<file path="src/rtl/mod2011_residue_acc.sv">
// mod2011_residue_acc
//   Sums a stream of 11-bit LUT-slice residues modulo MOD. Each frame is a run of
//   beats that ends with in_last. The block emits one fully reduced residue per
//   frame, together with the beat count and a sticky out-of-range flag.
//
// Ports
//   clk        in   rising-edge clock
//   rst_n      in   asynchronous reset, active low
//   in_valid   in   in_res / in_last are valid this cycle
//   in_ready   out  block accepts a beat this cycle (combinational)
//   in_res     in   residue of one slice, legal range 0..MOD-1
//   in_last    in   this beat closes the frame
//   out_valid  out  out_res / out_cnt / out_err are valid
//   out_ready  in   consumer takes the result this cycle
//   out_res    out  frame sum mod MOD, always 0..MOD-1
//   out_cnt    out  number of beats in the frame, wraps modulo 2^CNT_W
//   out_err    out  at least one beat of the frame had in_res >= MOD
//
// Handshake: a transfer happens on a rising edge where valid && ready are both
// high. A producer holding valid keeps its payload stable until the transfer.
// in_ready = !out_valid || out_ready, so the result register can drain and be
// refilled by a new last beat on the same edge.

module mod2011_residue_acc #(
    parameter int MOD   = 2011,
    parameter int W     = 11,
    parameter int CNT_W = 7
) (
    input  logic             clk,
    input  logic             rst_n,
    input  logic             in_valid,
    output logic             in_ready,
    input  logic [W-1:0]     in_res,
    input  logic             in_last,
    output logic             out_valid,
    input  logic             out_ready,
    output logic [W-1:0]     out_res,
    output logic [CNT_W-1:0] out_cnt,
    output logic             out_err
);

    localparam logic [W-1:0] MOD_W  = W'(MOD);
    localparam logic [W:0]   MOD_W1 = (W+1)'(MOD);

    // ACC: no result pending. HOLD: result register full.
    typedef enum logic {
        ACC  = 1'b0,
        HOLD = 1'b1
    } state_t;

    state_t state;
    state_t state_next;

    logic [W-1:0]     acc;
    logic [CNT_W-1:0] cnt;
    logic             err;

    logic             accept;
    logic             flag;
    logic [W-1:0]     r;
    logic [W:0]       s;
    logic [W-1:0]     acc_next;
    logic [CNT_W-1:0] cnt_next;

    assign out_valid = (state == HOLD);
    assign in_ready  = !out_valid || out_ready;
    assign accept    = in_valid && in_ready;

    // Inputs are below 2^W < 2*MOD, so one conditional subtraction brings an
    // out-of-range residue back into 0..MOD-1. The same holds for acc + r.
    assign flag     = (in_res >= MOD_W);
    assign r        = flag ? (in_res - MOD_W) : in_res;
    assign s        = {1'b0, acc} + {1'b0, r};
    assign acc_next = (s >= MOD_W1) ? W'(s - MOD_W1) : s[W-1:0];
    assign cnt_next = cnt + CNT_W'(1);

    always_comb begin
        state_next = state;
        case (state)
            ACC: begin
                if (accept && in_last) state_next = HOLD;
            end
            HOLD: begin
                if (out_ready && !(accept && in_last)) state_next = ACC;
            end
            default: state_next = ACC;
        endcase
    end

    always_ff @(posedge clk or negedge rst_n) begin
        if (!rst_n) begin
            state <= ACC;
        end else begin
            state <= state_next;
        end
    end

    always_ff @(posedge clk or negedge rst_n) begin
        if (!rst_n) begin
            acc     <= '0;
            cnt     <= '0;
            err     <= 1'b0;
            out_res <= '0;
            out_cnt <= '0;
            out_err <= 1'b0;
        end else if (accept) begin
            if (in_last) begin
                out_res <= acc_next;
                out_cnt <= cnt_next;
                out_err <= err | flag;
                // Clear on the closing edge so the next frame starts immediately.
                acc     <= '0;
                cnt     <= '0;
                err     <= 1'b0;
            end else begin
                acc <= acc_next;
                cnt <= cnt_next;
                err <= err | flag;
            end
        end
    end

endmodule

</file>
<file path="config.mk">
export PLATFORM = ihp-sg13g2
export DESIGN_NAME = mod2011_residue_acc
export DESIGN_NICKNAME = d
export VERILOG_FILES = /design/src/rtl/mod2011_residue_acc.sv
export SDC_FILE = /design/constraint.sdc
export NUM_CORES = 1
export LEC_CHECK = 0
export BUFFER_PORTS_ARGS = -buffer_cell sg13g2_buf_2
export CAP_MARGIN = 20
export CELL_PAD_IN_SITES_DETAIL_PLACEMENT = 2
export CELL_PAD_IN_SITES_GLOBAL_PLACEMENT = 2
export CORE_MARGIN = 25
export CORE_UTILIZATION = 35
export DETAILED_ROUTE_END_ITERATION = 12
export PLACE_DENSITY = 0.87
export SYNTH_ARGS = -nofsm -noshare
export SYNTH_HDL_FRONTEND = slang
export SYNTH_SLANG_ARGS = --single-unit
</file>
<file path="constraint.sdc">
create_clock -name clk -period 2.9 [get_ports clk]
set_clock_uncertainty 0.1 [all_clocks]
set_input_delay 0.145 -clock clk [delete_from_list [all_inputs] [get_ports clk]]
set_output_delay 0.145 -clock clk [all_outputs]
set_load 0.02 [all_outputs]
</file>
* After elaboration in Yosys (flattened, before gate mapping)
Index checks and enable logic that the tools add are counted.
** Cells by class
- Add/sub/neg operators :: 4
- $lt $le $gt $ge :: 2
- Mux-type cells :: 8
- Bitwise logic cells :: 2
- Reduce and logical (&&, ||, !) cells :: 7
** Operator list (count)
- 11-bit two-way mux :: 3
- 11-bit subtractor, second input constant :: 2
- 11-bit by 11-bit adder with 12-bit output :: 1
- 12-bit by 11-bit >= comparator with 1-bit output, second input constant :: 1
- 11-bit >= comparator, second input constant :: 1
- 7-bit by 1-bit adder with 7-bit output, second input constant :: 1
- 7-bit two-way mux :: 1
- 1-bit logical AND :: 3
- 1-bit two-way mux :: 3
- 1-bit logical NOT :: 2
- 1-bit case mux with 2 select lines :: 1
- 2-bit AND reduction :: 1
- 1-bit logical OR :: 1
- 1-bit NOT :: 1
- 1-bit bitwise OR :: 1
** Storage, ports and cells
- Bits in registers :: 39
- Bits of input ports :: 16
- Output and inout port bits :: 21
- Word-level logic and storage cells :: 30

* Longest topological paths before layout
Gate-level depths: netlist (run 1).
- Depth after elaboration :: 8
- Gate-level depth with buffers :: 20
- Depth with buffers taken out :: 13

* Worst setup path after synthesis (run 1)
OpenSTA, ideal clock, no wires.
- Kind :: in2reg
- From :: input port in_res[1]
- To :: register acc[7]
- Setup time :: 119 ps
- Data arrival time :: 2463 ps
- Required time :: 2681 ps
- Setup slack :: 218 ps
- Stages :: 19
- Path buffers :: 6
- Cells stage by stage :: buf_16 -> a21o_2 -> buf_8 -> a21o_1 -> buf_4 -> nand3b_1 -> xor2_1 -> buf_4 -> o21ai_1 -> nand4_1 -> o21ai_1 -> buf_4 -> mux2_1 -> a221oi_1 -> buf_4 -> a21o_2 -> nand4_1 -> or4_1 -> nand3_1
** Between the ends
- Word-level cells in the longest chain between the ends :: 6
- Elaborated cells on any way between the ends :: 8
** RTL lines
- start, declared :: RTL line 33 : input logic [W-1:0] in_res,
- 11-bit subtractor or 11-bit >= comparator (tied branches) :: RTL line 72, 71
- 11-bit two-way mux * :: RTL line 72 : assign r = flag ? (in_res - MOD_W) : in_res;
- 11-bit by 11-bit adder with 12-bit output * :: RTL line 73 : assign s = {1'b0, acc} + {1'b0, r};
- 11-bit subtractor or 12-bit by 11-bit >= comparator with 1-bit output (tied branches) :: RTL line 74 : assign acc_next = (s >= MOD_W1) ? W'(s - MOD_W1) : s[W-1:0];
- 11-bit two-way mux * :: RTL line 74
- 11-bit two-way mux * :: RTL line 107 : if (in_last) begin
- end signal, assigned :: RTL line 116 : acc <= acc_next;
- end, declared :: RTL line 54 : logic [W-1:0] acc;
Mark *: on every way between the ends. The rest lies on a longest branch, timed or not.
A chain may end at the register's enable or synchronous reset.

* Worst setup path after layout (run 1)
- From :: input port in_res[8]
- To :: register acc[7]
** Between the ends
- Word-level cells in the longest chain between the ends :: 6
- Elaborated cells on any way between the ends :: 8
** RTL lines (RTL line)
- 11-bit subtractor or 11-bit >= comparator (tied branches) :: 72, 71
- 11-bit two-way mux * :: 72
- 11-bit by 11-bit adder with 12-bit output * :: 73
- 12-bit by 11-bit >= comparator with 1-bit output or 11-bit subtractor (tied branches) :: 74
- 11-bit two-way mux * :: 74
- 11-bit two-way mux * :: 107
Marks and branches as above.

==> results by group, run 1 <==
Status
  – Status: complete, but fails checks
  – Failing checks: setup timing

Yosys
  – Yosys warns: 1
  – Mapped Cells: 499
  – Multiplexer share of the synthesized area: 1.39%
  – Synth top area cells: dfrbpq_1, o21ai_1, nand2_1, xnor2_1, nor2_1
  – Syn Nets: 515
  – Largest family of logic cells by synthesized area: simple AND/OR/NAND/NOR gates
  – Simple-gate area share of the yosys netlist: 31.1%
  – Top-area cell type share of the netlist area: 29.3%
  – Sequential area share after synthesis: 29.3%
  – Unique cell type count in the Yosys netlist: 34
  – Mapped Area: 0.00653 sq mm
  – Post-synthesis xor/xnor area fraction: 8.01%
  – Cell taking the most area after synthesis: dfrbpq_1
  – Syn_area_per_cell: 13.1 sq um
  – Compound-Gate Fraction of Synth Area: 19.8%
  – Yosys reg bits: 39

STA
  – Maximum clock rate: 0.339 GHz
  – Min setup slack post-route: -0.0465 ns
  – Pins over their fanout limit: 0
  – Final Hold Violating Endpoints: 0
  – Period utilization: 102%
  – Min Hold Slack: 0.0604 ns
  – Slew Viols, Final: 0
  – Min Tclk post-route: 2.95 ns
  – Worst-Margin Slew: 0.284 ns
  – Worst slew margin relative to its limit: 88.7%
  – Final setup fails: 2

Worst setup path
  – WP data required: 2.91 ns
  – Worst path max stage delay: 0.29 ns
  – Nature of the critical path startpoint: input pin
  – Worst Setup End Kind: flip-flop
  – WS Path Type: in2reg
  – WP data arrival: 2.95 ns
  – Crit-path max FO: 7
  – Critical-path top delay cell: nand4_1
  – Top cell by count, worst path: buf_1
  – Worst-path cell chain: buf_2, nand3_1, nor2_2, buf_1, a221oi_1, buf_1, or2_1, o21ai_1, buf_1, nand3_1, buf_1, o21ai_1, and4_2, a221oi_1, buf_2, buf_1, o21ai_1, nand4_1, or4_1, nand3_1

Clock tree
  – Clock buffer depth: 2
  – CTS Sinks: 39
  – CTS Root Cell: buf_4
  – TritonCTS buffer count: 9
  – Reg clk slew, reported paths: 0.04 ns
  – Skew-Pair Late Insertion Delay: 0.22 ns
  – H-tree level count: 3
  – CTS Hold Bufs: 0
  – CTS tree: built

Floorplanning
  – Cell Rows: 35
  – Core ar.: 0.0180 sq mm
  – Tap Count: 0
  – Initial core utilization: 36.3%
  – Die X: 187 um
  – Die H: 187 um
  – Die area: 0.0348 sq mm
  – I/O Pins: 37

Drt
  – Post-route ant nets: 0
  – Total number of vias: 3977
  – Vias/cell: 6.73
  – Drt initial violations: 242
  – Routed WL: 17900 um
  – WL per Instance: 30.3 um
  – Post-route DRC: 0
  – Pre-Repair DR Iteration Count: 5

Global routing
  – Initial antenna violation count: 0
  – Largest net degree at the start of global routing: 9
  – Gr ovfl total: 0
  – Number of global-route vias before repair: 3997
  – GR Util All Layers: 6.60%
  – First-pass GRT wire length: 26900 um

Cells and area
  – Most frequent cells in the layout: buf_1, o21ai_1, nand2_1
  – Commonest non-fill, non-tap cell in the layout: buf_1
  – Final core occ: 39.9%
  – Fin nets: 608
  – Diodes inserted: 0
  – Final cell count without fillers: 591
  – Fill cells: 1291
  – Syn-to-layout area delta: 9.98%
  – Share of cells above drive strength 1: 12.0%

Power
  – Sw frac: 38.7%
  – Clock network power share: 9.2%
  – NetSw: 0.998 mW
  – LEAKAGE: 688 nW
  – Power Internal: 1.58 mW
  – Cell area power density: 359 mW/mm^2
  – Worst vdd ir: 0.00294 V
  – Comb pwr share: 49.3%
  – Reg power frac: 41.5%

Run
  – Max cap viols: 0

Placement
  – Final GP Congestion: 0.476
  – Port bufs: 36
  – Detailed placement HPWL: 13800 um
  – Placed cell count: 549

Min path
  – Worst Hold Class: in2async
-- worst max-delay path: cells and delay by family --
kind / cells / cell delay [ns]
compound gates: 5 / 0.57
buf+inv: 7 / 0.81
simple gates: 8 / 1.42
-- sequential cells by signal (all words and copies together) (netlist names) --
signal	cells
err	1
acc	11
out_res	11
cnt	7
out_cnt	7
out_err	1
out_valid	1
-- cell families after synthesis --
group | Yosys count
flops | 39
simple gates | 224
xor+xnor | 36
buf+inv | 69
compound gates | 126
mux | 5
-- power by group through the flow --
stage / Clock (mW) / Combinational [mW] / Sequential, mW
6_report: 0.237 / 1.27 / 1.07
5_1_grt: 0.258 / 1.41 / 1.09
4_1_cts: 0.240 / 1.18 / 1.07
3_5_place_dp: 0 / 1.18 / 1.07
3_3_place_gp: 0 / 1.11 / 1.06
2_1_floorplan: 0 / 0.834 / 1.05
-- timing repair --
item | in CTS | in global routing
endpoints found under the setup margin | 0 | 20
gates resized for setup | 0 | 13
setup buffers | 0 | 32
endpoints found under the hold margin | 0 | 0
-- cells in the mapped netlist --
master,count
nand2_2,2
and4_1,2
nand2_1,62
or2_1,13
a21o_1,11
buf_4,8
buf_2,6
and3_1,7
or3_1,3
o21ai_1,65
nor2b_1,6
a21oi_1,20
nor3_1,18
a22oi_1,14
a21o_2,2
a21oi_2,1
nor4_1,8
or4_1,8
buf_8,4
a221oi_1,13
nand2b_1,8
nand4_1,13
buf_1,32
nor2_2,3
mux2_1,5
inv_1,17
nor2_1,33
xnor2_1,30
buf_16,2
and2_1,10
nand3_1,20
xor2_1,6
nand3b_1,8
dfrbpq_1,39
-- cell type report --
| class | instances | area [sq um] | area share (%) |
|---|---|---|---|
| clock buffers | 9 | 131 | 1.82 |
| clock inverters | 1 | 5.44 | 0.0758 |
| inverters | 17 | 94.3 | 1.31 |
| multi-input cells | 391 | 3960 | 55.2 |
| flip-flops and latches | 39 | 1910 | 26.7 |
| repair buffers | 134 | 1070 | 14.9 |
-- through the flow --
step / worst slack [ns] / setup TNS [ns] / instance area [sq um] / total power [mW]
2_1_floorplan: 0.218 / 0 / 6530 / 1.89
3_3_place_gp: 0.0451 / 0 / 6750 / 2.17
3_5_place_dp: -0.133 / -0.636 / 6750 / 2.25
4_1_cts: 0.00818 / 0 / 6890 / 2.49
5_1_grt: -0.245 / -1.27 / 7180 / 2.76
6_report: -0.0465 / -0.0923 / 7180 / 2.58
-- metal layers --
metal / track usage, % / vias to the layer above / wire length [um]
Metal1: - / 1953 / -
Metal2: 18.2 / 1921 / 10500
Metal3: 9.21 / 103 / 6750
Metal4: 0 / 0 / 647
Metal5: 0 / - / 0
-- worst paths after layout --
check | startpoint | endpoint | slack, ns | cells past startpoint
hold reg to reg | out_res[4]$_DFFE_PN0P_ | out_res[4]$_DFFE_PN0P_ | 0.19 | 2
min in group clk | out_ready | out_valid$_DFF_PN0_ | 0.07 | 3
max in group asynchronous | rst_n | acc[10]$_DFFE_PN0P_ | 1.80 | 4
hold / removal | rst_n | out_res[4]$_DFFE_PN0P_ | 0.06 | 1
setup / recovery | in_res[8] | acc[7]$_DFFE_PN0P_ | -0.05 | 20
setup reg to reg | acc[3]$_DFFE_PN0P_ | acc[7]$_DFFE_PN0P_ | 0.01 | 17
Note: power is estimated with default switching activity, not from simulation.
==> run 2: changes to the inputs <==
--- a/config.mk
+++ b/config.mk
@@ -9,6 +9,7 @@
 export CAP_MARGIN = 20
 export CELL_PAD_IN_SITES_DETAIL_PLACEMENT = 2
 export CELL_PAD_IN_SITES_GLOBAL_PLACEMENT = 2
+export CORE_ASPECT_RATIO = 0.9
 export CORE_MARGIN = 25
 export CORE_UTILIZATION = 35
 export DETAILED_ROUTE_END_ITERATION = 12
==> run 2 against run 1 <==
- the flow still finishes with violations (setup timing)
- register-to-register slack gained 0.14 ns
- worst setup slack improved by 0.038 ns
- sequential share of layout area is 0.94 points lower
- combinational power increased by 3%
- via count grew 2.2%
- clock power is 57% higher
- global-route usage grew 0.088 points
- sequential power about the same
- clock-buffer cell count unchanged
- sequential cell count unchanged
- final cell count up 1.7%
- critical path depth up 1
- critical endpoint unchanged
- largest power group unchanged
==> results by group, run 2 (synthesis results as in run 1) <==
Placement
  – Detailed placement HPWL: 14100 um (was 13800 um)
  – Final GP Congestion: 0.500 (was 0.476)
  – Port bufs: 36 (unchanged)

Worst setup path
  – Crit-path max FO: 8 (was 7)
  – WS Path Type: in2reg (unchanged)
  – Crit. Startpoint: in_res[0] (was in_res[8])
  – WP data required: 2.85 ns (was 2.91 ns)
  – Worst Reg-to-Reg Cells: 18 (was 17)
  – R2r startpoint: acc[1]$_DFFE_PN0P_ (was acc[3]$_DFFE_PN0P_)
  – WP data arrival: 2.86 ns (was 2.95 ns)
  – Nature of the critical path startpoint: input pin (unchanged)
  – Worst Setup End Kind: flip-flop (unchanged)

Global routing
  – Gr ovfl total: 0 (unchanged)
  – First-pass GRT wire length: 27200 um (was 26900 um)
  – GR Util All Layers: 6.69% (was 6.60%)
  – Initial antenna violation count: 0 (unchanged)
  – Number of global-route vias before repair: 3998 (was 3997)
  – Largest net degree at the start of global routing: 9 (unchanged)

Floorplanning
  – Die H: 180 um (was 187 um)
  – Die area: 0.0348 sq mm (about the same)
  – Die X: 194 um (was 187 um)
  – I/O Pins: 37 (unchanged)
  – Tap Count: 0 (unchanged)
  – Initial core utilization: 36.6% (was 36.3%)
  – Core ar.: 0.0178 sq mm (was 0.0180 sq mm)
  – Cell Rows: 33 (was 35)

Power
  – Sw frac: 37.8% (was 38.7%)
  – Cell area power density: 370 mW/mm^2 (was 359 mW/mm^2)
  – Comb pwr share: 47.6% (was 49.3%)
  – Reg power frac: 38.9% (was 41.5%)
  – LEAKAGE: 670 nW (was 688 nW)
  – Worst vdd ir: 0.00492 V (was 0.00294 V)
  – Total Power: 2.75 mW (was 2.58 mW)
  – Clock network power share: 13.5% (was 9.2%)
  – Power Internal: 1.71 mW (was 1.58 mW)
  – NetSw: 1.04 mW (was 0.998 mW)

Status
  – Failing checks: setup timing (unchanged)
  – Status: complete, but fails checks (unchanged)

Drt
  – Drt initial violations: 203 (was 242)
  – Post-route ant nets: 0 (unchanged)
  – WL per Instance: 31.6 um (was 30.3 um)
  – Pre-Repair DR Iteration Count: 5 (unchanged)
  – Vias/cell: 6.76 (was 6.73)
  – Routed WL: 19000 um (was 17900 um)
  – Post-route DRC: 0 (unchanged)
  – Total number of vias: 4065 (was 3977)

Cells and area
  – Syn-to-layout area delta: 14.0% (was 9.98%)
  – Fin nets: 618 (was 608)
  – Commonest non-fill, non-tap cell in the layout: buf_1 (unchanged)
  – Top flop regs: acc (11), out_res (11) (unchanged)
  – Share of cells above drive strength 1: 13.6% (was 12.0%)
  – Fill cells: 1264 (was 1291)
  – Diodes inserted: 0 (unchanged)
  – Most frequent cells in the layout: buf_1, o21ai_1, nand2_1 (unchanged)

Clock tree
  – Reg clk slew, reported paths: 0.03 ns (was 0.04 ns)
  – Clock buffer depth: 2 (unchanged)
  – TritonCTS buffer count: 9 (unchanged)
  – Skew-Pair Late Insertion Delay: 0.17 ns (was 0.22 ns)
  – CTS Sinks: 39 (unchanged)
  – CTS Hold Bufs: 0 (unchanged)
  – H-tree level count: 3 (unchanged)
  – CTS Root Cell: buf_8 (was buf_4)
  – CTS tree: built (unchanged)

STA
  – Slew Viols, Final: 0 (unchanged)
  – Final Hold Violating Endpoints: 0 (unchanged)
  – Final setup fails: 1 (was 2)
  – Period utilization: 100% (was 102%)
  – Maximum clock rate: 0.344 GHz (was 0.339 GHz)
  – Worst slew margin relative to its limit: 87.9% (was 88.7%)
  – Worst-Margin Slew: 0.302 ns (was 0.284 ns)
  – Min setup slack post-route: -0.00862 ns (was -0.0465 ns)
  – Min Hold Slack: 0.0806 ns (was 0.0604 ns)
  – Min Tclk post-route: 2.91 ns (was 2.95 ns)
  – Pins over their fanout limit: 0 (unchanged)

Min path
  – Worst Hold Class: in2async (unchanged)

Run
  – Max cap viols: 0 (unchanged)
## run 2: changes by cell type in the layout (fill, tap and decap cells not counted), sizes merged
cell,change
buf,+10
## run 2: final timing paths
| check | slack, ns | end |
|---|---|---|
| min in group clk | 0.13 | out_valid$_DFF_PN0_ |
| worst max register to register | 0.15 | out_res[1]$_DFFE_PN0P_ |
| max in group asynchronous | 2.08 | acc[3]$_DFFE_PN0P_ |
| worst min-delay path | 0.08 | out_valid$_DFF_PN0_ |
| worst min register to register | 0.18 | out_res[2]$_DFFE_PN0P_ |
| worst max-delay path | -0.009 | acc[7]$_DFFE_PN0P_ |
## run 2: worst max-delay path, cell delays in order
cell	delay (ns)
buf_2	0.10
a21o_2	0.14
buf_2	0.11
nand4_1	0.17
a221oi_1	0.33
buf_1	0.15
nor2_1	0.05
a221oi_1	0.17
buf_2	0.14
buf_1	0.13
o21ai_1	0.08
buf_2	0.10
a221oi_1	0.15
a221oi_1	0.11
buf_2	0.14
buf_1	0.08
o21ai_1	0.09
nand4_1	0.11
buf_2	0.12
or4_1	0.20
nand3_1	0.05
## run 2: routing by layer
metal	routed length (um)	global-route usage [%]
Metal5	17	0
Metal4	613	0
Metal3	7660	10.2
Metal2	10700	17.4
## run 2: final cells by class
type	instances	area (sq um)	area share (%)
clock buffers	9	212	2.85
clock inverters	1	5.44	0.0732
inverters	17	98.0	1.32
multi-input cells	391	3980	53.5
flip-flops and latches	39	1910	25.7
repair buffers	144	1230	16.5
## run 2: power by group through the flow
stage / sequential [mW] / combinational (mW) / clock, mW
floorplan: 1.05 / 0.834 / 0
global placement: 1.06 / 1.12 / 0
detailed placement: 1.07 / 1.18 / 0
CTS: 1.06 / 1.20 / 0.376
global route: 1.09 / 1.44 / 0.396
finish: 1.07 / 1.31 / 0.371
## run 2: metrics by stage
stage	cells	TNS [ns]	setup slack, ns	area, sq um	util [%]
2_1_floorplan	499	0	0.218	6530	-
3_3_place_gp	557	0	0.00820	6800	38.1
3_5_place_dp	557	-1.19	-0.155	6800	38.1
4_1_cts	571	0	0.0336	7060	39.6
5_1_grt	601	-2.01	-0.174	7440	41.7
6_report	601	-0.00862	-0.00862	7440	41.7
## run 2: what timing repair did
item / in CTS / in global routing
pin swaps: 4 / 30
cloned: 0 / 0
setup buffers: 4 / 30
resized for setup: 2 / 28
setup endpoints to repair: 8 / 18
==> run 3: changes to the inputs <==
--- a/config.mk
+++ b/config.mk
@@ -11,9 +11,9 @@
 export CELL_PAD_IN_SITES_GLOBAL_PLACEMENT = 2
 export CORE_ASPECT_RATIO = 0.9
 export CORE_MARGIN = 25
-export CORE_UTILIZATION = 35
+export CORE_UTILIZATION = 38
 export DETAILED_ROUTE_END_ITERATION = 12
-export PLACE_DENSITY = 0.87
+export PLACE_DENSITY = 0.9
 export SYNTH_ARGS = -nofsm -noshare
 export SYNTH_HDL_FRONTEND = slang
 export SYNTH_SLANG_ARGS = --single-unit
==> constraint.sdc (replaced) <==
create_clock -name clk -period 3.2 [get_ports clk]
set_clock_uncertainty 0.1 [all_clocks]
set_input_delay 0.16 -clock clk [delete_from_list [all_inputs] [get_ports clk]]
set_output_delay 0.16 -clock clk [all_outputs]
set_load 0.02 [all_outputs]
==> run 3 against run 2 <==
- critical endpoint is now out_res[5]$_DFFE_PN0P_
- critical path type is now reg2reg
- final cell count down 7.3%
- the flow now finishes without violations
- largest power group unchanged
- non-clock buffer count down 44
- power down 18%
==> results by group, run 3 (synthesis results as in run 1) <==
Status
  – Status: complete, no violations (was complete, but fails checks)

Clock tree
  – H-tree level count: 3 (unchanged)
  – TritonCTS buffer count: 9 (unchanged)
  – Skew-Pair Late Insertion Delay: 0.22 ns (was 0.17 ns)
  – CTS tree: built (unchanged)
  – Clock buffer depth: 2 (unchanged)
  – CTS Sinks: 39 (unchanged)
  – CTS Root Cell: buf_4 (was buf_8)
  – Reg clk slew, reported paths: 0.04 ns (was 0.03 ns)

Power
  – NetSw: 0.870 mW (was 1.04 mW)
  – Power Internal: 1.39 mW (was 1.71 mW)
  – Cell area power density: 328 mW/mm^2 (was 370 mW/mm^2)
  – Worst vdd ir: 0.00577 V (was 0.00492 V)
  – Clock network power share: 9.6% (was 13.5%)
  – LEAKAGE: 615 nW (was 670 nW)
  – Sw frac: 38.5% (was 37.8%)
  – Comb pwr share: 47.8% (was 47.6%)
  – Reg power frac: 42.6% (was 38.9%)

Drt
  – Vias/cell: 6.77 (was 6.76)
  – Metal4 WL: 568 um (was 613 um)
  – WL per Instance: 31.2 um (was 31.6 um)
  – Total number of vias: 3770 (was 4065)
  – Drt initial violations: 262 (was 203)
  – Routed WL: 17400 um (was 19000 um)
  – Post-route ant nets: 0 (unchanged)
  – Post-route DRC: 0 (unchanged)
  – Pre-Repair DR Iteration Count: 4 (was 5)
  – WL Metal2: 9940 um (was 10700 um)
  – Metal3 Routed Length: 6870 um (was 7660 um)

STA
  – Min Hold Slack: 0.0467 ns (was 0.0806 ns)
  – Pins over their fanout limit: 0 (unchanged)
  – Maximum clock rate: 0.342 GHz
  – Worst-Margin Slew: 0.295 ns (was 0.302 ns)
  – Worst slew margin relative to its limit: 88.2% (was 87.9%)
  – Slew Viols, Final: 0 (unchanged)
  – Min Tclk post-route: 2.92 ns
  – Final Hold Violating Endpoints: 0 (unchanged)
  – Period utilization: 91.3%
  – Final setup fails: 0 (was 1)
  – RSZ-0062 raised after global routing: no

Placement
  – Port bufs: 36 (unchanged)
  – Final GP Congestion: 0.492 (was 0.500)
  – Detailed placement HPWL: 13600 um (was 14100 um)
  – Placed cell count: 531 (was 557)

Floorplanning
  – Die H: 174 um (was 180 um)
  – Initial core utilization: 39.3% (was 36.6%)
  – I/O Pins: 37 (unchanged)
  – Core ar.: 0.0166 sq mm (was 0.0178 sq mm)
  – Die area: 0.0328 sq mm (was 0.0348 sq mm)
  – Tap Count: 0 (unchanged)
  – Die X: 188 um (was 194 um)
  – Cell Rows: 32 (was 33)

Global routing
  – Largest net degree at the start of global routing: 9 (unchanged)
  – Initial antenna violation count: 0 (unchanged)
  – First-pass GRT wire length: 27100 um (was 27200 um)
  – Gr ovfl total: 0 (unchanged)
  – Number of global-route vias before repair: 3921 (was 3998)
  – GR Util All Layers: 6.92% (was 6.69%)

Cells and area
  – Share of cells above drive strength 1: 11.0% (was 13.6%)
  – Fill cells: 1201 (was 1264)
  – Most frequent cells in the layout: o21ai_1, nand2_1, buf_1 (was buf_1, o21ai_1, nand2_1)
  – Commonest non-fill, non-tap cell in the layout: o21ai_1 (was buf_1)
  – Final cell count without fillers: 557 (was 601)
  – Top flop regs: acc (11), out_res (11) (unchanged)
  – Final core occ: 41.5% (was 41.7%)
  – Syn-to-layout area delta: 5.59% (was 14.0%)
  – Diodes inserted: 0 (unchanged)
  – Fin nets: 574 (was 618)

Worst setup path
  – WP data arrival: 2.92 ns (was 2.86 ns)
  – R2r setup slk: 0.28 ns (was 0.15 ns)
  – WP data required: 3.19 ns (was 2.85 ns)
  – Nature of the critical path startpoint: flip-flop (was input pin)
  – Crit-path max FO: 8 (unchanged)
  – Worst Setup End Kind: flip-flop (unchanged)
  – WS Path Type: reg2reg (was in2reg)

Min path
  – Worst Hold Class: in2async (unchanged)

Run
  – Max cap viols: 0 (unchanged)
==> run 3: power by group through the flow <==
stage	registers [mW]	clock network [mW]	logic, mW
floorplan	0.956	0	0.755
global placement	0.962	0	0.989
detailed placement	0.970	0	1.05
CTS	0.962	0.222	1.06
global route	0.980	0.241	1.20
finish	0.963	0.217	1.08
==> run 3: what timing repair did <==
action,4_1_cts,5_1_grt
resized for setup,0,5
setup buffers,2,14
pin swaps,1,9
hold buffers,0,0
hold endpoints to repair,0,0
setup endpoints to repair,1,18
==> run 3: per-stage QoR <==
step                power, mW   TNS, ns  setup WS [ns]  cell area (sq um)
floorplan                1.71         0          0.503               6530
global placement         1.95  -0.00821       -0.00588               6610
detailed placement       2.02     -1.27         -0.132               6610
CTS                      2.24         0        0.00164               6760
global route             2.42         0        0.00337               6890
finish                   2.26         0          0.278               6890
==> run 3: cell type report <==
cell class	count	area [sq um]	area share (%)
repair buffers	100	813	11.8
inverters	17	94.3	1.37
clock buffers	9	131	1.90
multi-input cells	391	3940	57.1
clock inverters	1	5.44	0.0790
flip-flops and latches	39	1910	27.8
==> run 3: layer usage <==
layer	share of wire, %	vias to the layer above	track usage [%]
Metal5	0	-	0
Metal4	3.3	0	0.0671
Metal3	40	86	9.73
Metal2	57	1804	19.0
Metal1	-	1880	-
==> run 3: worst paths after layout <==
| check | start | to | cells after the start |
|---|---|---|---|
| worst min-delay path | rst_n | cnt[4]$_DFFE_PN0P_ | 1 |
| min in group clk | out_ready | out_valid$_DFF_PN0_ | 3 |
| worst max-delay path | acc[0]$_DFFE_PN0P_ | out_res[5]$_DFFE_PN0P_ | 16 |
| worst max register to register | acc[0]$_DFFE_PN0P_ | out_res[5]$_DFFE_PN0P_ | 16 |
| max in group asynchronous | rst_n | out_res[3]$_DFFE_PN0P_ | 3 |
| worst min register to register | out_cnt[1]$_DFFE_PN0P_ | out_cnt[1]$_DFFE_PN0P_ | 2 |
==> run 3: worst max-delay path, cell delays in order (launching register included) <==
cell	delay [ns]
dfrbpq_1	0.26
nand3_1	0.19
o21ai_1	0.14
nand3b_1	0.15
buf_1	0.14
nor4_1	0.13
a221oi_1	0.08
buf_1	0.17
o21ai_1	0.21
buf_4	0.18
nand2b_1	0.06
a221oi_1	0.25
buf_2	0.19
or3_1	0.11
nand4_1	0.15
xnor2_1	0.16
o21ai_1	0.11
